Note: the PDK is modified. The flow below ran on ASAP7 with modified .lib files, in which the cells' delays, pin capacitances and power were randomly rescaled. The results are therefore not those of the original ASAP7. The other PDK files (.lef, .gds, wire RC) are unchanged.

===== src/rtl/vga_timing.sv =====
// VGA raster timing generator.
// Produces a pixel strobe (CE) from a free-running divider, pixel/line
// counters that advance on that strobe, and HSYNC/VSYNC/DE registered one
// pixel behind the counters so they line up with a registered RGB stage.
// Counters are 10 bits; geometries with H_TOT or V_TOT above 1024 are not
// supported.
module vga_timing #(
    parameter int H_VIS  = 640,
    parameter int H_FP   = 16,
    parameter int H_SW   = 96,
    parameter int H_BP   = 48,
    parameter int V_VIS  = 480,
    parameter int V_FP   = 10,
    parameter int V_SW   = 2,
    parameter int V_BP   = 33,
    parameter int CE_DIV = 2
) (
    input  logic       CLK,
    input  logic       RST,
    output logic       CE,
    output logic [9:0] PIX,
    output logic [9:0] LINE,
    output logic       HSYNC,
    output logic       VSYNC,
    output logic       DE,
    output logic       FRAME
);

    localparam int H_TOT = H_VIS + H_FP + H_SW + H_BP;
    localparam int V_TOT = V_VIS + V_FP + V_SW + V_BP;

    // Comparisons are done at 11 bits so a geometry totalling exactly 1024
    // does not alias its end-of-range constants back to zero.
    localparam logic [3:0]  DIV_LAST = 4'(CE_DIV - 1);
    localparam logic [10:0] H_LAST   = 11'(H_TOT - 1);
    localparam logic [10:0] V_LAST   = 11'(V_TOT - 1);
    localparam logic [10:0] H_VIS_C  = 11'(H_VIS);
    localparam logic [10:0] V_VIS_C  = 11'(V_VIS);
    localparam logic [10:0] HS_START = 11'(H_VIS + H_FP);
    localparam logic [10:0] HS_END   = 11'(H_VIS + H_FP + H_SW);
    localparam logic [10:0] VS_START = 11'(V_VIS + V_FP);
    localparam logic [10:0] VS_END   = 11'(V_VIS + V_FP + V_SW);

    logic [3:0]  div_q, div_d;
    logic [9:0]  pix_q, pix_d;
    logic [9:0]  line_q, line_d;
    logic        hsync_q, hsync_d;
    logic        vsync_q, vsync_d;
    logic        de_q, de_d;
    logic        frame_q, frame_d;

    logic        ce_tick;
    logic        pix_wrap;
    logic        line_wrap;
    logic [10:0] pix_x;
    logic [10:0] line_x;

    assign ce_tick   = (div_q == DIV_LAST);
    assign pix_x     = {1'b0, pix_q};
    assign line_x    = {1'b0, line_q};
    assign pix_wrap  = (pix_x == H_LAST);
    assign line_wrap = (line_x == V_LAST);

    // The strobe is masked by reset so CE_DIV=1 does not leak a tick while held.
    assign CE = ce_tick & ~RST;

    // Divider: counts 0..CE_DIV-1 on every clock and wraps.
    always_comb begin
        div_d = div_q + 4'd1;
        if (ce_tick) begin
            div_d = 4'd0;
        end
    end

    // Next raster position and one-pixel-delayed sync/enable decodes.
    always_comb begin
        pix_d   = pix_q;
        line_d  = line_q;
        hsync_d = hsync_q;
        vsync_d = vsync_q;
        de_d    = de_q;
        frame_d = 1'b0;
        if (ce_tick) begin
            pix_d   = pix_wrap ? 10'd0 : pix_q + 10'd1;
            if (pix_wrap) begin
                line_d = line_wrap ? 10'd0 : line_q + 10'd1;
            end
            hsync_d = !((pix_x >= HS_START) && (pix_x < HS_END));
            vsync_d = !((line_x >= VS_START) && (line_x < VS_END));
            de_d    = (pix_x < H_VIS_C) && (line_x < V_VIS_C);
            frame_d = pix_wrap && line_wrap;
        end
    end

    // State registers; reset wins over any pending strobe.
    always_ff @(posedge CLK) begin
        if (RST) begin
            div_q   <= 4'd0;
            pix_q   <= 10'd0;
            line_q  <= 10'd0;
            hsync_q <= 1'b1;
            vsync_q <= 1'b1;
            de_q    <= 1'b0;
            frame_q <= 1'b0;
        end else begin
            div_q   <= div_d;
            pix_q   <= pix_d;
            line_q  <= line_d;
            hsync_q <= hsync_d;
            vsync_q <= vsync_d;
            de_q    <= de_d;
            frame_q <= frame_d;
        end
    end

    assign PIX   = pix_q;
    assign LINE  = line_q;
    assign HSYNC = hsync_q;
    assign VSYNC = vsync_q;
    assign DE    = de_q;
    assign FRAME = frame_q;

endmodule


===== config.mk =====
export PLATFORM = asap7
export DESIGN_NAME = vga_timing
export DESIGN_NICKNAME = d
export VERILOG_FILES = /design/src/rtl/vga_timing.sv
export SDC_FILE = /design/constraint.sdc
export NUM_CORES = 1
export LEC_CHECK = 0
export BC_NLDM_LIB_FILES = /design/modified/asap7sc7p5t_AO_RVT_FF_nldm_211120.lib /design/modified/asap7sc7p5t_INVBUF_RVT_FF_nldm_220122.lib /design/modified/asap7sc7p5t_OA_RVT_FF_nldm_211120.lib /design/modified/asap7sc7p5t_SIMPLE_RVT_FF_nldm_211120.lib /design/modified/asap7sc7p5t_SEQ_RVT_FF_nldm_220123.lib
export BUFFER_PORTS_ARGS = -buffer_cell BUFx2_ASAP7_75t_R
export CAP_MARGIN = 25
export CORE_MARGIN = 2
export CORE_UTILIZATION = 62
export CORNER = BC
export CTS_BUF_LIST = BUFx8_ASAP7_75t_R
export CTS_CLUSTER_SIZE = 14
export DETAILED_ROUTE_END_ITERATION = 6
export GPL_ROUTABILITY_DRIVEN = 0
export HOLD_SLACK_MARGIN = 6.0
export PLACE_DENSITY = 0.88
export SETUP_SLACK_MARGIN = 50.0
export SYNTH_ARGS = -nofsm -noshare
export SYNTH_HDL_FRONTEND = slang
export SYNTH_SLANG_ARGS = --single-unit
export TNS_END_PERCENT = 5

===== constraint.sdc =====
# times in ps, capacitances in fF
create_clock -name CLK -period 295 [get_ports CLK]
set_input_delay 14.75 -clock CLK [delete_from_list [all_inputs] [get_ports CLK]]
set_output_delay 14.75 -clock CLK [all_outputs]
set_load 0.5 [all_outputs]

===== asap7_excerpts/config.mk =====
# From asap7/config.mk (excerpt)
# A value set with ?= is a default, which the design's own settings replace.
export DONT_USE_CELLS          = *x1p*_ASAP7* *xp*_ASAP7*
export DONT_USE_CELLS          += SDF* ICG*
export PLACE_DENSITY ?= 0.60
export MIN_ROUTING_LAYER       ?= M2
export MIN_CLK_ROUTING_LAYER   ?= M4
export MAX_ROUTING_LAYER       ?= M7

===== asap7_excerpts/tech.lef =====
# From asap7/lef/asap7_tech_1x_201209.lef (excerpt)
LAYER M2
  TYPE ROUTING ;
  DIRECTION HORIZONTAL ;
  WIDTH 0.018 ;
  PITCH 0.045 0.036 ;
END M2
LAYER M3
  TYPE ROUTING ;
  DIRECTION VERTICAL ;
  PITCH 0.036 ;
  WIDTH 0.018 ;
END M3
LAYER M4
  TYPE ROUTING ;
  DIRECTION HORIZONTAL ;
  PITCH 0.048 ;
  WIDTH 0.024 ;
END M4
LAYER M5
  TYPE ROUTING ;
  DIRECTION VERTICAL ;
  PITCH 0.048 ;
  WIDTH 0.024 ;
END M5
LAYER M6
  TYPE ROUTING ;
  DIRECTION HORIZONTAL ;
  PITCH 0.064 ;
  WIDTH 0.032 ;
END M6
LAYER M7
  TYPE ROUTING ;
  DIRECTION VERTICAL ;
  PITCH 0.064 ;
  WIDTH 0.032 ;
  TYPE ROUTING ;
  DIRECTION VERTICAL ;
END M7
# From asap7/lef/asap7sc7p5t_28_R_1x_220121a.lef (excerpt)
SITE asap7sc7p5t
  CLASS CORE ;
  SIZE 0.054 BY 0.270 ;
END asap7sc7p5t

===== asap7_excerpts/setRC.tcl =====
# From asap7/setRC.tcl (excerpt)
# kohm/um and fF/um, for estimates until the routed wires are extracted.
set_layer_rc -layer M2 -resistance 4.62311E-02 -capacitance 1.84542E-01
set_layer_rc -layer M3 -resistance 3.63251E-02 -capacitance 1.53955E-01
set_layer_rc -layer M4 -resistance 2.03083E-02 -capacitance 1.89434E-01
set_layer_rc -layer M5 -resistance 1.93005E-02 -capacitance 1.71593E-01
set_layer_rc -layer M6 -resistance 1.18619E-02 -capacitance 1.76146E-01
set_layer_rc -layer M7 -resistance 1.25311E-02 -capacitance 1.47030E-01
set_wire_rc -signal -resistance 3.23151E-02 -capacitance 1.73323E-01
set_wire_rc -clock -resistance 5.13971E-02 -capacitance 1.44549E-01

===== asap7_excerpts/modified/cells.lib =====
/* modified .lib: these are not the original PDK's values */
/* Excerpt of the modified library that the flow read. It holds, for a selection of cell families,
   the type with the most instances after synthesis of the first run. It also covers part of the
   worst setup path after layout of the first run. Delay tables are given for some arcs of that
   path, cut to the rows and columns near its slews and loads. Further tables are examples, with
   their first few index points only. All files have the units and conditions of the first. Other
   cells, attributes and tables are omitted. */
/* /design/modified/asap7sc7p5t_AO_RVT_FF_nldm_211120.lib (modified) */
library (asap7sc7p5t_AO_RVT_FF_nldm_211120) {
  delay_model : table_lookup;
  capacitive_load_unit (1,ff);
  leakage_power_unit : "1pW";
  time_unit : "1ps";
  voltage_unit : "1V";
  nom_voltage : 0.77;
  lu_table_template (delay_template_7x7_x1) {
    variable_1 : input_net_transition;
    variable_2 : total_output_net_capacitance;
  }
  cell (AO21x1_ASAP7_75t_R) {
    area : 0.08748;
    leakage_power () {
      value : 36.0866;
    }
    pin (Y) {
      direction : output;
      function : "(A1 * A2) + (B)";
      timing () {
        related_pin : "A1";
        timing_sense : positive_unate;
        timing_type : combinational;
        cell_rise (delay_template_7x7_x1) {
          index_1 ("5, 10");
          index_2 ("0.72, 1.44, 2.88");
          values ( \
            "14.2744, 16.9077, 21.6244", \
            "15.2908, 17.9284, 22.6388" \
          );
        }
      }
    }
    pin (A1) {
      direction : input;
      capacitance : 0.576607;
      rise_capacitance : 0.576607;
      fall_capacitance : 0.568785;
    }
    pin (A2) {
      direction : input;
      capacitance : 0.589781;
      rise_capacitance : 0.589781;
      fall_capacitance : 0.589621;
    }
    pin (B) {
      direction : input;
      capacitance : 0.590051;
      rise_capacitance : 0.582941;
      fall_capacitance : 0.590051;
    }
  }
}
/* /design/modified/asap7sc7p5t_INVBUF_RVT_FF_nldm_220122.lib (modified) */
library (asap7sc7p5t_INVBUF_RVT_FF_nldm_211120) {
  lu_table_template (delay_template_7x7_x1) {
    variable_1 : input_net_transition;
    variable_2 : total_output_net_capacitance;
  }
  cell (BUFx2_ASAP7_75t_R) {
    area : 0.0729;
    leakage_power () {
      value : 34.7914;
    }
    pin (Y) {
      direction : output;
      function : "A";
      timing () {
        related_pin : "A";
        timing_sense : positive_unate;
        timing_type : combinational;
        cell_rise (delay_template_7x7_x1) {
          index_1 ("5, 10");
          index_2 ("1.44, 2.88, 5.76");
          values ( \
            "9.11143, 10.7535, 13.6653", \
            "10.2062, 11.8441, 14.7577" \
          );
        }
      }
    }
    pin (A) {
      direction : input;
      capacitance : 0.600124;
      rise_capacitance : 0.600124;
      fall_capacitance : 0.599774;
    }
  }
  cell (INVx1_ASAP7_75t_R) {
    area : 0.04374;
    leakage_power () {
      value : 15.9819;
    }
    pin (Y) {
      direction : output;
      function : "!A";
      timing () {
        related_pin : "A";
        timing_sense : negative_unate;
        timing_type : combinational;
        cell_rise (delay_template_7x7_x1) {
          index_1 ("5, 10, 20");
          index_2 ("0.72, 1.44, 2.88");
          values ( \
            "5.50842, 7.60293, 11.7043", \
            "7.07598, 9.38648, 13.4694", \
            "9.29438, 12.3634, 17.1995" \
          );
        }
      }
    }
    pin (A) {
      direction : input;
      capacitance : 0.676879;
      rise_capacitance : 0.676841;
      fall_capacitance : 0.676879;
    }
  }
}
/* /design/modified/asap7sc7p5t_OA_RVT_FF_nldm_211120.lib (modified) */
library (asap7sc7p5t_OA_RVT_FF_nldm_211120) {
  lu_table_template (delay_template_7x7_x1) {
    variable_1 : input_net_transition;
    variable_2 : total_output_net_capacitance;
  }
  cell (OAI21x1_ASAP7_75t_R) {
    area : 0.11664;
    leakage_power () {
      value : 38.4613;
    }
    pin (Y) {
      direction : output;
      function : "(!A1 * !A2) + (!B)";
      timing () {
        related_pin : "A2";
        timing_sense : negative_unate;
        timing_type : combinational;
        cell_rise (delay_template_7x7_x1) {
          index_1 ("10, 20, 40");
          index_2 ("0.72, 1.44, 2.88");
          values ( \
            "6.3338, 7.70508, 10.3764", \
            "7.64806, 9.21442, 12.1023", \
            "9.55411, 11.4669, 14.8129" \
          );
        }
      }
    }
    pin (A1) {
      direction : input;
      capacitance : 1.53662;
      rise_capacitance : 1.53662;
      fall_capacitance : 1.5189;
    }
    pin (A2) {
      direction : input;
      capacitance : 1.33786;
      rise_capacitance : 1.33624;
      fall_capacitance : 1.33786;
    }
    pin (B) {
      direction : input;
      capacitance : 1.70982;
      rise_capacitance : 1.70905;
      fall_capacitance : 1.70982;
    }
  }
}
/* /design/modified/asap7sc7p5t_SIMPLE_RVT_FF_nldm_211120.lib (modified) */
library (asap7sc7p5t_SIMPLE_RVT_FF_nldm_250407) {
  lu_table_template (delay_template_7x7) {
    variable_1 : input_net_transition;
    variable_2 : total_output_net_capacitance;
  }
  power_lut_template (power_template_7x7) {
    variable_1 : input_transition_time;
    variable_2 : total_output_net_capacitance;
  }
  cell (AND2x2_ASAP7_75t_R) {
    area : 0.08748;
    cell_leakage_power : 60.3171;
    leakage_power () {
      value : 60.3171;
    }
    pin (Y) {
      direction : output;
      function : "(A * B)";
      internal_power () {
        related_pin : "B";
        rise_power (power_template_7x7) {
          index_1 ("5, 10");
          index_2 ("1.44, 2.88, 5.76");
          values ( \
            "0.5486, 0.56692, 0.584553", \
            "0.540305, 0.556318, 0.575735" \
          );
        }
      }
    }
    pin (A) {
      direction : input;
      capacitance : 0.639046;
      rise_capacitance : 0.639046;
      fall_capacitance : 0.626287;
    }
    pin (B) {
      direction : input;
      capacitance : 0.652022;
      rise_capacitance : 0.651037;
      fall_capacitance : 0.652022;
    }
  }
  cell (AND3x2_ASAP7_75t_R) {
    area : 0.10206;
    pin (Y) {
      direction : output;
      function : "(A * B * C)";
      timing () {
        related_pin : "C";
        timing_sense : positive_unate;
        timing_type : combinational;
        cell_rise (delay_template_7x7) {
          index_1 ("10, 20");
          index_2 ("1.44, 2.88");
          values ( \
            "25.2211, 28.6462", \
            "26.7159, 30.1427" \
          );
        }
      }
    }
    pin (A) {
      direction : input;
      capacitance : 0.739162;
      rise_capacitance : 0.738189;
      fall_capacitance : 0.739162;
    }
    pin (B) {
      direction : input;
      capacitance : 0.691939;
      rise_capacitance : 0.691939;
      fall_capacitance : 0.679526;
    }
    pin (C) {
      direction : input;
      capacitance : 0.729435;
      rise_capacitance : 0.729435;
      fall_capacitance : 0.716054;
    }
  }
  cell (NAND2x1_ASAP7_75t_R) {
    area : 0.08748;
    cell_leakage_power : 52.5764;
    leakage_power () {
      value : 52.5764;
    }
    pin (Y) {
      direction : output;
      function : "(!A) + (!B)";
      timing () {
        related_pin : "A";
        timing_sense : negative_unate;
        timing_type : combinational;
        cell_fall (delay_template_7x7) {
          index_1 ("20, 40, 80");
          index_2 ("0.72, 1.44");
          values ( \
            "4.80774, 6.01791", \
            "5.63485, 7.17652", \
            "6.27039, 8.35777" \
          );
        }
      }
    }
    pin (A) {
      direction : input;
      capacitance : 1.49978;
      rise_capacitance : 1.49978;
      fall_capacitance : 1.45298;
    }
    pin (B) {
      direction : input;
      capacitance : 1.50196;
      rise_capacitance : 1.49973;
      fall_capacitance : 1.50196;
    }
  }
  cell (NOR2x1_ASAP7_75t_R) {
    area : 0.08748;
    cell_leakage_power : 22.9365;
    leakage_power () {
      value : 22.9365;
    }
    pin (Y) {
      direction : output;
      function : "(!A * !B)";
      timing () {
        related_pin : "A";
        timing_sense : negative_unate;
        timing_type : combinational;
        cell_rise (delay_template_7x7) {
          index_1 ("5, 10, 20");
          index_2 ("0.72, 1.44");
          values ( \
            "6.86443, 8.7756", \
            "8.09743, 10.0696", \
            "9.68593, 12.0373" \
          );
        }
      }
    }
    pin (A) {
      direction : input;
      capacitance : 1.24196;
      rise_capacitance : 1.20013;
      fall_capacitance : 1.24196;
    }
    pin (B) {
      direction : input;
      capacitance : 1.25878;
      rise_capacitance : 1.25878;
      fall_capacitance : 1.25654;
    }
  }
  cell (OR3x1_ASAP7_75t_R) {
    area : 0.08748;
    cell_leakage_power : 40.0437;
    leakage_power () {
      value : 40.0437;
    }
    pin (Y) {
      direction : output;
      function : "(A) + (B) + (C)";
      internal_power () {
        related_pin : "C";
        rise_power (power_template_7x7) {
          index_1 ("5, 10");
          index_2 ("0.72, 1.44, 2.88");
          values ( \
            "0.248776, 0.256917, 0.263599", \
            "0.242583, 0.249057, 0.256724" \
          );
        }
      }
    }
    pin (A) {
      direction : input;
      capacitance : 0.660232;
      rise_capacitance : 0.660232;
      fall_capacitance : 0.658992;
    }
    pin (B) {
      direction : input;
      capacitance : 0.619319;
      rise_capacitance : 0.607475;
      fall_capacitance : 0.619319;
    }
    pin (C) {
      direction : input;
      capacitance : 0.652731;
      rise_capacitance : 0.639495;
      fall_capacitance : 0.652731;
    }
  }
  cell (OR5x1_ASAP7_75t_R) {
    area : 0.11664;
    pin (Y) {
      direction : output;
      function : "(A) + (B) + (C) + (D) + (E)";
      timing () {
        related_pin : "B";
        timing_sense : positive_unate;
        timing_type : combinational;
        cell_fall (delay_template_7x7) {
          index_1 ("40, 80");
          index_2 ("2.88, 5.76");
          values ( \
            "28.4438, 34.0776", \
            "32.6962, 38.4508" \
          );
        }
      }
      timing () {
        related_pin : "E";
        timing_sense : positive_unate;
        timing_type : combinational;
        cell_fall (delay_template_7x7) {
          index_1 ("5, 10, 20");
          index_2 ("11.52, 23.04");
          values ( \
            "41.6248, 59.6319", \
            "42.1744, 60.1798", \
            "43.1232, 61.1415" \
          );
        }
      }
    }
    pin (A) {
      direction : input;
      capacitance : 0.573013;
      rise_capacitance : 0.573013;
      fall_capacitance : 0.57109;
    }
    pin (B) {
      direction : input;
      capacitance : 0.527703;
      rise_capacitance : 0.516195;
      fall_capacitance : 0.527703;
    }
    pin (C) {
      direction : input;
      capacitance : 0.525679;
      rise_capacitance : 0.513612;
      fall_capacitance : 0.525679;
    }
    pin (D) {
      direction : input;
      capacitance : 0.526089;
      rise_capacitance : 0.513085;
      fall_capacitance : 0.526089;
    }
    pin (E) {
      direction : input;
      capacitance : 0.567265;
      rise_capacitance : 0.553434;
      fall_capacitance : 0.567265;
    }
  }
  cell (XNOR2x1_ASAP7_75t_R) {
    area : 0.17496;
    cell_leakage_power : 76.6823;
    leakage_power () {
      value : 76.6823;
    }
    pin (Y) {
      direction : output;
      function : "(A * B) + (!A * !B)";
      timing () {
        related_pin : "A";
        timing_sense : non_unate;
        timing_type : combinational;
        cell_rise (delay_template_7x7) {
          index_1 ("5, 10");
          index_2 ("0.72, 1.44, 2.88");
          values ( \
            "7.04273, 8.92457, 12.5408", \
            "8.53247, 10.3788, 13.9921" \
          );
        }
      }
    }
    pin (A) {
      direction : input;
      capacitance : 1.61397;
      rise_capacitance : 1.57112;
      fall_capacitance : 1.61397;
    }
    pin (B) {
      direction : input;
      capacitance : 1.63127;
      rise_capacitance : 1.61755;
      fall_capacitance : 1.63127;
    }
  }
}
/* /design/modified/asap7sc7p5t_SEQ_RVT_FF_nldm_220123.lib (modified) */
library (asap7sc7p5t_SEQ_RVT_FF_nldm_220123) {
  lu_table_template (delay_template_7x7) {
    variable_1 : input_net_transition;
    variable_2 : total_output_net_capacitance;
  }
  power_lut_template (passive_power_template_7x1) {
    variable_1 : input_transition_time;
  }
  cell (DFFHQNx1_ASAP7_75t_R) {
    area : 0.2916;
    leakage_power () {
      value : 70.8281;
    }
    pin (QN) {
      direction : output;
      function : "IQN";
      timing () {
        related_pin : "CLK";
        timing_sense : non_unate;
        timing_type : rising_edge;
        cell_rise (delay_template_7x7) {
          index_1 ("10, 20");
          index_2 ("1.44, 2.88, 5.76, 11.52");
          values ( \
            "34.3712, 39.2243, 47.3563, 61.5708", \
            "36.6902, 41.5369, 49.652, 63.8538" \
          );
        }
      }
    }
    pin (CLK) {
      direction : input;
      capacitance : 0.52201;
      rise_capacitance : 0.517449;
      fall_capacitance : 0.52201;
      internal_power () {
        when : "(!D * !QN)";
        fall_power (passive_power_template_7x1) {
          index_1 ("5, 10, 20");
          values ( \
            "0.82483, 0.818172, 0.812246" \
          );
        }
      }
    }
    pin (D) {
      direction : input;
      capacitance : 0.62135;
      rise_capacitance : 0.62135;
      fall_capacitance : 0.619256;
    }
    ff (IQN,IQNN) {
      clocked_on : "CLK";
      next_state : "!D";
    }
  }
}

(results with the modified .lib)
# ---- Use of the excerpt's cells after synthesis of the first run
# lib_cell n area_um2
set synth_cells_by_type {}
lappend synth_cells_by_type {DFFHQNx1 28 8.165}
lappend synth_cells_by_type {INVx1 25 1.094}
lappend synth_cells_by_type {OR3x1 16 1.400}
lappend synth_cells_by_type {AND2x2 13 1.137}
lappend synth_cells_by_type {OAI21x1 7 0.816}
lappend synth_cells_by_type {NAND2x1 7 0.612}
lappend synth_cells_by_type {OR5x1 6 0.700}
lappend synth_cells_by_type {BUFx2 6 0.437}
lappend synth_cells_by_type {XNOR2x1 5 0.875}
lappend synth_cells_by_type {AO21x1 5 0.437}
lappend synth_cells_by_type {AND3x2 4 0.408}
lappend synth_cells_by_type {NOR2x1 2 0.175}
lappend synth_cells_by_type {{types not in the excerpt (16)} 45 4.826}
lappend synth_cells_by_type {{all cells} 169 21.083}

# ---- Cell delays on the worst setup path of the routed design of the first run
# Extracted parasitics: loads include the wires, and delays are computed at the effective capacitance, not at the whole load.
dict set report layout_path_start {
  path_type {reg-to-reg}
  launch_clk_at_ps 24.7
}
# lib_cell pins edge_in_out input_wire_delay_ps input_transition_ps load_cap_fF arc_delay_ps out_arrival_ps
set layout_path_arcs {}
lappend layout_path_arcs {DFFHQNx1 {CLK -> QN} {rise -> rise} 0.0 10.5 5.05 45.3 70.0}
lappend layout_path_arcs {NAND2x1 {A -> Y} {rise -> fall} 0.3 35.1 1.42 6.8 77.1}
lappend layout_path_arcs {OR5x1 {E -> Y} {fall -> fall} 0.1 9.2 11.89 40.9 118.1}
lappend layout_path_arcs {OR5x1 {B -> Y} {fall -> fall} 2.9 47.7 4.77 32.7 153.8}
lappend layout_path_arcs {OAI21x1 {A2 -> Y} {fall -> rise} 0.5 22.8 1.02 8.6 162.8}
lappend layout_path_arcs {AND3x2 {C -> Y} {rise -> rise} 0.1 12.5 0.69 23.8 186.8}
dict set report layout_capture {
  arrival_time_ps 186.8
  t_required_ps 312.1
  path_slack_ps 125.3
}

(results with the modified .lib)
==> impl_results.md, run 1 <==
- Status: finished, final reports clean
- Vias in the first global route: 1454
- Starting Density: 64.35%
- CP Launch Type: flip-flop
- Area Growth Syn to Fin: 14.80%
- I/O pins: 27
- Number of antenna diodes: 0
- Detailed-route via count: 1515
- Arrival time at the worst endpoint: 187 ps
- Worst Setup Slack, final: 125.3 ps
- P_leak: 7.901 nW
- Max clock buf depth: 2
- Register area share after synthesis: 38.73%
- M4 wire len: 29 um
- Worst slack at placement: 125.1 ps
- Port Buf Inserts: 26
- # setup viols final: 0
- Setup_tns: 0 ps
- Vias/cell: 6.474
- First-pass GRT wire length: 662 um
- Routing usage on M3: 11.26%
- Count leader, synth: DFFHQNx1
- Fraction of registers with async set/reset: 0%
- Total power: 0.2873 mW
- Post-CTS setup buffers: 0
- 1st-iter DRT viols: 29
- Synth Warn #: 1
- Crit path capture type: flip-flop
- Top cell type's share of synthesized area: 38.73%
- Fmax: 5893 MHz
- Post-synth top cells: 28 x DFFHQNx1, 25 x INVx1, 16 x OR3x1, 13 x AND2x2, 9 x OR4x1
- CORE AREA: 32.76 um2
- Global Route Usage Sum: 5.021%
- Clock skew: 1.425 ps
- CTS Buf Count: 3
- Clk Latency, worst-skew pair: 25 ps
- Post-Route WL: 404 um
- Yosys top cell by area: DFFHQNx1
- Die width: 9.831 um
- Clock-pin transition on the worst setup and hold timing paths: 11 ps
- Peak VDD IR: 9.916 mV
- Tmin final: 169.7 ps
- Top post-synthesis cells by area: DFFHQNx1 39%, OR3x1 6.6%, AND2x2 5.4%, INVx1 5.2%, OR4x1 4.4%
- Final-report max-slew violation count: 0
- WS Path Type: reg -> reg
- Drt drc: 0
- Synthesized area per cell: 0.1248 um2
- Fin Hold WS: 8.372 ps
- Syn_nets: 171
- Fraction of layout cells with a size suffix above 1: 34.90%
- Required time worst endpoint: 312 ps
- Full die area: 96.65 um2
- Final net count: 195
- M4 Use GR: 1.691%
- Synth Flop Type: DFFHQNx1
- Busiest grt layer: M3
- Grt total ovfl: 0
- Least-Margin Pin Slew: 129.1 ps
- Std cell rows: 21
- Tcrit/Tclk final: 57.52%
- Cells after synthesis: 169
- Htree depth: 1
- Drt pass-1 iters: 4
- DIE HEIGHT: 9.831 um
- Pwr Density: 11870 nW/um2
- Max_slew headroom: 59.67%
- CTS tree: done
- Worst-path maximum fanout: 13
- CTS sink count: 28
- Clock root buffer: BUFx8
- Max cap viols: 0
- Post-layout util: 73.88%
- Cell area after synthesis: 21.08 um2
- #FFs+latches synth: 28
- Synth unique cells: 28
- Routed Antenna Nets: 0
- Hold Crit Class: in -> reg
- Post-DR wirelength/cell: 1.726 um
- M2 usage: 9.704%
- DP HPWL: 307.1 um
- DRT M2 WL: 142 um
- Final hold vios: 0
- DR WL M3: 219 um
- RSZ-0062 raised after global routing: no
- Largest net degree at the start of global routing: 22
==> cells in the final DEF, fill, tap and decap left out <==
master,Yosys,final
NOR3x1,1,1
OAI21x1,7,7
NOR2x1,2,2
INVx1,25,25
AND3x1,8,8
XNOR2x2,4,4
AND2x2,13,13
OR3x1,16,16
AND5x1,1,1
BUFx2,6,27
OA21x2,5,5
INVx3,0,1
BUFx8,0,3
NAND2x1,7,7
OR4x1,9,9
AND3x2,4,4
INVx2,3,3
AO21x1,5,5
AND4x1,1,1
OR5x1,6,6
OR2x2,4,4
AOI22x1,1,1
DFFHQNx1,28,28
OA211x2,1,1
AND2x4,1,1
XOR2x2,1,1
XNOR2x1,5,5
AOI21x1,3,3
==> registers in the layout (all words and copies together), names as in the netlist <==
name,cells
LINE,10
DE,1
VSYNC,1
div_q,4
FRAME,1
HSYNC,1
PIX,10
==> per-stage QoR <==
step / instances / instance area, um2
after floorplan: 169 / 21.08
after global placement: 229 / 23.53
after detailed placement: 229 / 23.53
after CTS: 234 / 24.20
after global routing: 234 / 24.20
final: 234 / 24.20
==> repair_timing <==
| action | 4_1_cts | 5_1_grt |
|---|---|---|
| hold endpoints to repair | 3 | 0 |
| resized for setup | 0 | 0 |
| hold buffers | 1 | 0 |
==> cell type report <==
type / instances / area (um2)
repair buffers: 27 / 1.968
flip-flops and latches: 28 / 8.165
fillers: 173 / 8.558
clock buffers: 3 / 0.5249
well taps: 42 / 1.225
inverters: 28 / 1.268
clock inverters: 1 / 0.07290
multi-input cells: 105 / 10.98
==> metal layers <==
metal | up-vias | share of wire (%)
M1 | 602 | -
M2 | 813 | 35
M3 | 78 | 54
M4 | 22 | 7.2
M5 | 0 | 3.0
M6 | 0 | 0
M7 | - | 0
==> logic make-up (layout without fill, tap and decap cells) <==
family	Yosys count	count (layout)	synth area share, %
AO/OA/AOI/OAI	22	22	11.27
AND/OR/NAND/NOR	73	73	32.85
buffers and inverters	36	59	9.198
XOR/XNOR	10	10	7.953
flip-flops	28	28	38.73
==> power breakdown <==
group | total, mW | switching (mW) | internal [mW]
Combinational | 0.0217 | 0.0114 | 0.0103
Sequential | 0.171 | 0.00351 | 0.168
Clock | 0.0945 | 0.0477 | 0.0469
Total | 0.287 | 0.0626 | 0.225
==> worst max-delay path, stage by stage, from the launching register on <==
cell      delay [ps]
DFFHQNx1          45
NAND2x1            7
OR5x1             41
OR5x1             33
OAI21x1            9
AND3x2            24
==> worst paths after layout <==
kind / startpoint / endpoint / slack, ps / cells after the start
max: div_q[1] / LINE[7] / 125 / 5
max reg2reg: div_q[1] / LINE[7] / 125 / 5
min reg2reg: HSYNC / HSYNC / 45 / 2
min: RST / LINE[9] / 8 / 3
No activity file was read; power rests on OpenSTA's default activity.
==> inputs of run 2 (changes only) <==
- CORE_UTILIZATION: 62 -> 52
- PLACE_DENSITY: 0.88 -> 0.79
- clock period: 295 -> 140 ps (I/O delays scaled with it)
(results with the modified .lib)
==> run 2 against run 1 <==
The run now ends with setup timing unresolved; power is 110% higher; highest routed layer unchanged; cell count increased by 15%; maximum frequency rose by 19%; register-to-register slack lost 130 ps; sequential share of layout area decreased by 4.9 points; critical path depth up 1.
==> impl_results.md, run 2 (synthesis gave the netlist of run 1 again) <==
- Status: finished with violations
- Failing checks: setup timing
- Commonest non-fill, non-tap cell in the layout: BUFx3
- Final hold vios: 0 (unchanged)
- Tcrit/Tclk final: 102.2% (+45 points)
- P_leak: 10.72 nW (+36%)
- Starting Density: 56.66% (-7.7 points)
- Final net count: 229 (+17%)
- Tmin final: 143.0 ps (-26.65 ps)
- Crit path capture type: flip-flop
- Hold path endpoint: VSYNC
- Area after DPL: 26.48 um2 (+13%)
- Drt pass-1 iters: 2 (-2)
- CTS tree: done
- CTS Buf Count: 3 (unchanged)
- Clk Latency, worst-skew pair: 25 ps (about the same)
- Max clock buf depth: 2 (unchanged)
- Arrival time at the worst endpoint: 161 ps (-26 ps)
- Global Route Usage Sum: 5.137% (+0.12 points)
- Placed instance count: 263 (+15%)
- Number of antenna diodes: 0 (unchanged)
- Port Buf Inserts: 26 (unchanged)
- Clock-pin transition on the worst setup and hold timing paths: 11 ps (about the same)
- Commonest non-fill, non-tap cells in the layout: 46 x BUFx3, 25 x DFFHQNx1, 15 x OR3x1, 12 x AND2x2
- Worst path cell trace: NAND2x1 -> OR5x1 -> BUFx6f -> OR5x1 -> OAI21x1 -> AND3x2
- Vias/cell: 6.196 (-4.3%)
- Max_slew headroom: 88.88% (+29 points)
- Multi-input gate area: 11.23 um2 (+2.3%)
- Fmax: 6991 MHz (+19%)
- R2R Setup Slk: -3 ps (-128 ps)
- WS Path Type: reg -> reg
- Worst reg-to-reg path cell count: 6 (+1)
- Finished Cell Area: 28.49 um2 (+18%)
- Filler instances: 190 (+9.8%)
- Reg area: 8.209 um2 (+0.54%)
- Peak VDD IR: 8.802 mV (-11%)
- CP Launch Type: flip-flop
- DP HPWL: 343.8 um (+12%)
- Fin Hold WS: 6.622 ps (-1.750 ps)
- Drt drc: 0 (unchanged)
- Post-DR wirelength/cell: 1.622 um (-6.0%)
- Area Growth Syn to Fin: 35.13%
- Vias in the first global route: 1666 (+15%)
- 1st-iter DRT viols: 28 (-3.4%)
- Grt total ovfl: 0 (unchanged)
- Worst-path maximum fanout: 11 (-2)
- Fraction of layout cells with a size suffix above 1: 53.54% (+19 points)
- Std cell rows: 22 (+4.8%)
- Post-Layout Cell Count: 270 (+15%)
- Final-report max-slew violation count: 0 (unchanged)
- First-pass GRT wire length: 754 um (+14%)
- Cell at the slowest stage of the critical path: DFFHQNx1
- Full die area: 107.5 um2 (+11%)
- Required time worst endpoint: 158 ps (-154 ps)
- CORE AREA: 37.21 um2 (+14%)
- Total power: 0.6152 mW (+110%)
- Worst Setup Slack, final: -3.044 ps (-128.4 ps)
- Critical Path Most Common Cell: OR5x1
- Clock root buffer: BUFx8
- I/O pins: 27 (unchanged)
- Least-Margin Pin Slew: 35.57 ps (-93.49 ps)
- Hold Crit Class: in -> reg
- DIE HEIGHT: 10.37 um (+5.5%)
- RSZ-0062 raised after global routing: yes
- Largest net degree at the start of global routing: 21 (-4.5%)
- Die width: 10.37 um (+5.5%)
- Reg2reg start: div_q[1]
- # setup viols final: 5 (+5)
- Post-Route WL: 438 um (+8.4%)
- Clock skew: 1.338 ps (-0.08645 ps)
- Pwr Density: 21590 nW/um2 (+82%)
- Post-layout util: 76.57% (+2.7 points)
- Hold Path Stages: 3 (unchanged)
- Hold Crit Start: RST
- Max incr delay on CP: 38 ps (-7 ps)
- RR Endpoint: LINE[7]
- CTS sink count: 28 (unchanged)
- Htree depth: 1 (unchanged)
- Detailed-route via count: 1673 (+10%)
- Max cap viols: 0 (unchanged)
- Routed Antenna Nets: 0 (unchanged)
==> run 2: where the power goes <==
part           leakage, nW  total, mW  internal (mW)  switching, mW
Clock                0.191      0.192         0.0963         0.0953
Sequential            2.19      0.358          0.353        0.00462
Combinational         8.34     0.0659         0.0347         0.0311
Total                 10.7      0.615          0.484          0.131
==> run 2: worst max path at each step <==
stage / from / end / slack, ps / cells after the start
floorplan: div_q[1] / LINE[8] / -7 / 6
global placement: div_q[3] / LINE[7] / -6 / 6
detailed placement: div_q[3] / LINE[7] / -8 / 6
CTS: div_q[3] / LINE[7] / -2 / 6
global route: div_q[3] / LINE[7] / -6 / 6
finish: div_q[1] / LINE[7] / -3 / 6
==> run 2: timing repair <==
item | CTS | global route
endpoints found under the setup margin | 47 | 48
hold buffers | 2 | 0
gates cloned | 0 | 0
endpoints found under the hold margin | 5 | 0
pin swaps | 29 | 5
setup buffers | 1 | 0
gates resized for setup | 58 | 0
==> run 2: critical path, delay by kind of cell (launching register included) <==
kind / cells / cell delay [ps]
simple gates: 4 / 76
flops: 1 / 38
buf+inv: 1 / 11
compound gates: 1 / 8
==> run 2: layout make-up <==
type,instances,area share [%]
flip-flops and latches,28,28.81
clock buffers,3,1.842
multi-input cells,105,39.41
clock inverters,1,0.1535
inverters,28,6.039
well taps,44,4.504
repair buffers,61,19.24
==> run 2: per-layer routing <==
metal | vias to the layer above | wire length [um] | GRT usage (%) | share of wire (%)
M7 | - | 0 | 0 | 0
M6 | 0 | 0 | 0 | 0
M5 | 0 | 9 | 1.214 | 2.1
M4 | 17 | 28 | 1.698 | 6.4
M3 | 83 | 230 | 10.97 | 53
M2 | 902 | 169 | 10.79 | 39
M1 | 671 | - | - | -
==> run 2: through the flow <==
step	setup TNS [ps]	worst slack [ps]
2_1_floorplan	-78.69	-7.259
3_3_place_gp	-22.61	-6.120
3_5_place_dp	-35.08	-8.032
4_1_cts	-4.089	-2.215
5_1_grt	-19.49	-5.734
6_report	-7.002	-3.044
==> inputs of run 3 (changes only) <==
- CELL_PAD_IN_SITES_DETAIL_PLACEMENT: default -> 1
- CELL_PAD_IN_SITES_GLOBAL_PLACEMENT: default -> 1
- CORE_UTILIZATION: 52 -> 41
- PLACE_DENSITY: 0.79 -> default
- PLACE_DENSITY_LB_ADDON: default -> 0.1
(results with the modified .lib)
==> run 3 against run 2 <==
The flow still finishes with violations (setup timing); setup slack worse by 3.3 ps; sequential power hardly changed; clock power is 16% higher; clock skew is 0.47 ps higher; combinational power hardly changed; cell area increased by 2.0%; sequential share of layout area shrank 0.63 points; power increased by 4.9%; via count is 0.72% lower; count of clock-buffer cells in the layout rose by 1; core utilization decreased by 16 points; wire length increased by 12%.
==> impl_results.md, run 3 (synthesis gave the netlist of run 1 again) <==
- Drt pass-1 iters: 2 (unchanged)
- Finished Cell Area: 29.07 um2 (+2.0%)
- Required time worst endpoint: 161 ps (+3 ps)
- RSZ-0062 raised after global routing: yes
- Final hold vios: 0 (unchanged)
- Max_slew headroom: 88.79% (-0.092 points)
- Max incr delay on CP: 33 ps (-5 ps)
- Global Route Usage Sum: 4.849% (-0.29 points)
- Port Buf Inserts: 26 (unchanged)
- CTS tree: done
- WS Path Type: reg -> reg
- Crit path capture type: flip-flop
- CORE AREA: 47.75 um2 (+28%)
- Least-Margin Pin Slew: 35.87 ps (+0.2952 ps)
- Post-layout util: 60.89% (-16 points)
- Number of antenna diodes: 0 (unchanged)
- Clk Latency, worst-skew pair: 26 ps (about the same)
- Final net count: 231 (+0.87%)
- CP Launch Type: flip-flop
- Cell at the slowest stage of the critical path: DFFHQNx1
- CTS sink count: 28 (unchanged)
- Largest net degree at the start of global routing: 21 (unchanged)
- Max clock buf depth: 2 (unchanged)
- Fmax: 6832 MHz (-2.3%)
- Pwr Density: 22190 nW/um2 (+2.8%)
- Area Growth Syn to Fin: 37.90%
- Fraction of layout cells with a size suffix above 1: 53.51% (about the same)
- Post-DR wirelength/cell: 1.759 um (+8.4%)
- Hold Crit Class: in -> reg
- Arrival time at the worst endpoint: 168 ps (+6 ps)
- Clock-pin transition on the worst setup and hold timing paths: 11 ps (about the same)
- Clock skew: 1.804 ps (+0.4657 ps)
- Worst path cell trace: INVx1 -> OR5x1 -> BUFx6f -> BUFx6f -> OR5x1 -> XNOR2x1 -> AND2x2
- Die width: 11.17 um (+7.7%)
- Full die area: 124.8 um2 (+16%)
- R2R Setup Slk: -6 ps (-3 ps)
- Vias in the first global route: 1643 (-1.4%)
- Commonest non-fill, non-tap cell in the layout: BUFx3
- I/O pins: 27 (unchanged)
- CTS Buf Count: 3 (unchanged)
- P_leak: 10.93 nW (+2.0%)
- Final-report max-slew violation count: 0 (unchanged)
- Routed Antenna Nets: 0 (unchanged)
- Worst reg-to-reg path cell count: 7 (+1)
- First-pass GRT wire length: 788 um (+4.5%)
- Std cell rows: 25 (+14%)
- Failing checks: setup timing
- Starting Density: 44.15% (-13 points)
- Drt drc: 0 (unchanged)
- Worst Setup Slack, final: -6.370 ps (-3.325 ps)
- Detailed-route via count: 1661 (-0.72%)
- Area after DPL: 26.89 um2 (+1.5%)
- 1st-iter DRT viols: 39 (+39%)
- Status: finished with violations
- # setup viols final: 11 (+6)
- Vias/cell: 5.975 (-3.6%)
- Post-Route WL: 489 um (+12%)
- Clock root buffer: BUFx8
- DP HPWL: 386.7 um (+12%)
- Tmin final: 146.4 ps (+3.325 ps)
- Hold Path Stages: 4 (+1)
- Grt total ovfl: 0 (unchanged)
- Worst-path maximum fanout: 9 (-2)
- Peak VDD IR: 6.545 mV (-26%)
- Commonest non-fill, non-tap cells in the layout: 46 x BUFx3, 26 x DFFHQNx1, 16 x OR3x1, 12 x AND2x2
- DIE HEIGHT: 11.17 um (+7.7%)
- Max cap viols: 0 (unchanged)
- Tcrit/Tclk final: 104.5% (+2.4 points)
- Htree depth: 1 (unchanged)
[run 3: cell type report]
type / instances / area (um2)
fill: 376 / 18.68
tap: 50 / 1.458
inverter: 28 / 1.720
clock buffer: 4 / 0.6998
multi-input combinational: 105 / 11.23
timing repair buffer: 63 / 5.774
sequential: 28 / 8.194
[run 3: critical path, delay by kind of cell (launching register included)]
family	cells	cell delay [ps]
buffers and inverters	3	31
and+or+nand+nor	3	62
xor gates and xnor gates	1	14
DFF	1	33
[run 3: final timing paths]
path / startpoint / to
worst max-delay path: div_q[3] / PIX[9]
worst min-delay path: RST / LINE[3]
worst max register to register: div_q[3] / PIX[9]
worst min register to register: HSYNC / HSYNC
[run 3: metrics by stage]
step	total power, mW	setup WS [ps]	hold WS, ps	TNS (ps)	instances
after global placement	0.4277	-7.284	20.42	-36.38	271
after CTS	0.6465	-3.625	8.824	-9.551	278
after floorplan	0.4079	-7.259	17.18	-78.69	169
after global routing	0.6576	-8.027	8.530	-53.29	278
after detailed placement	0.4286	-7.834	20.33	-39.26	271
final	0.6452	-6.370	9.240	-26.57	278
[run 3: routing by layer]
layer,share of wire (%),GRT usage [%],routed length (um),vias to the layer above
M1,-,-,-,674
M2,41,10.13,201,917
M3,50,10.36,244,54
M4,6.7,1.676,33,16
M5,1.8,1.159,9,0
M6,0,0,0,0
M7,0,0,0,-
[run 3: where the power goes]
group / switching [mW] / internal, mW / leakage [nW]
sequential: 0.00423 / 0.353 / 2.17
clock: 0.0976 / 0.125 / 0.244
combinational: 0.0321 / 0.0336 / 8.52
total: 0.134 / 0.511 / 10.9
[run 3: timing repair]
action | in CTS | in global routing
pin swaps | 21 | 7
hold buffers | 2 | 0
cloned | 0 | 0
setup buffers | 1 | 0
gates resized for setup | 44 | 13
hold endpoints to repair | 5 | 0
setup endpoints to repair | 47 | 49
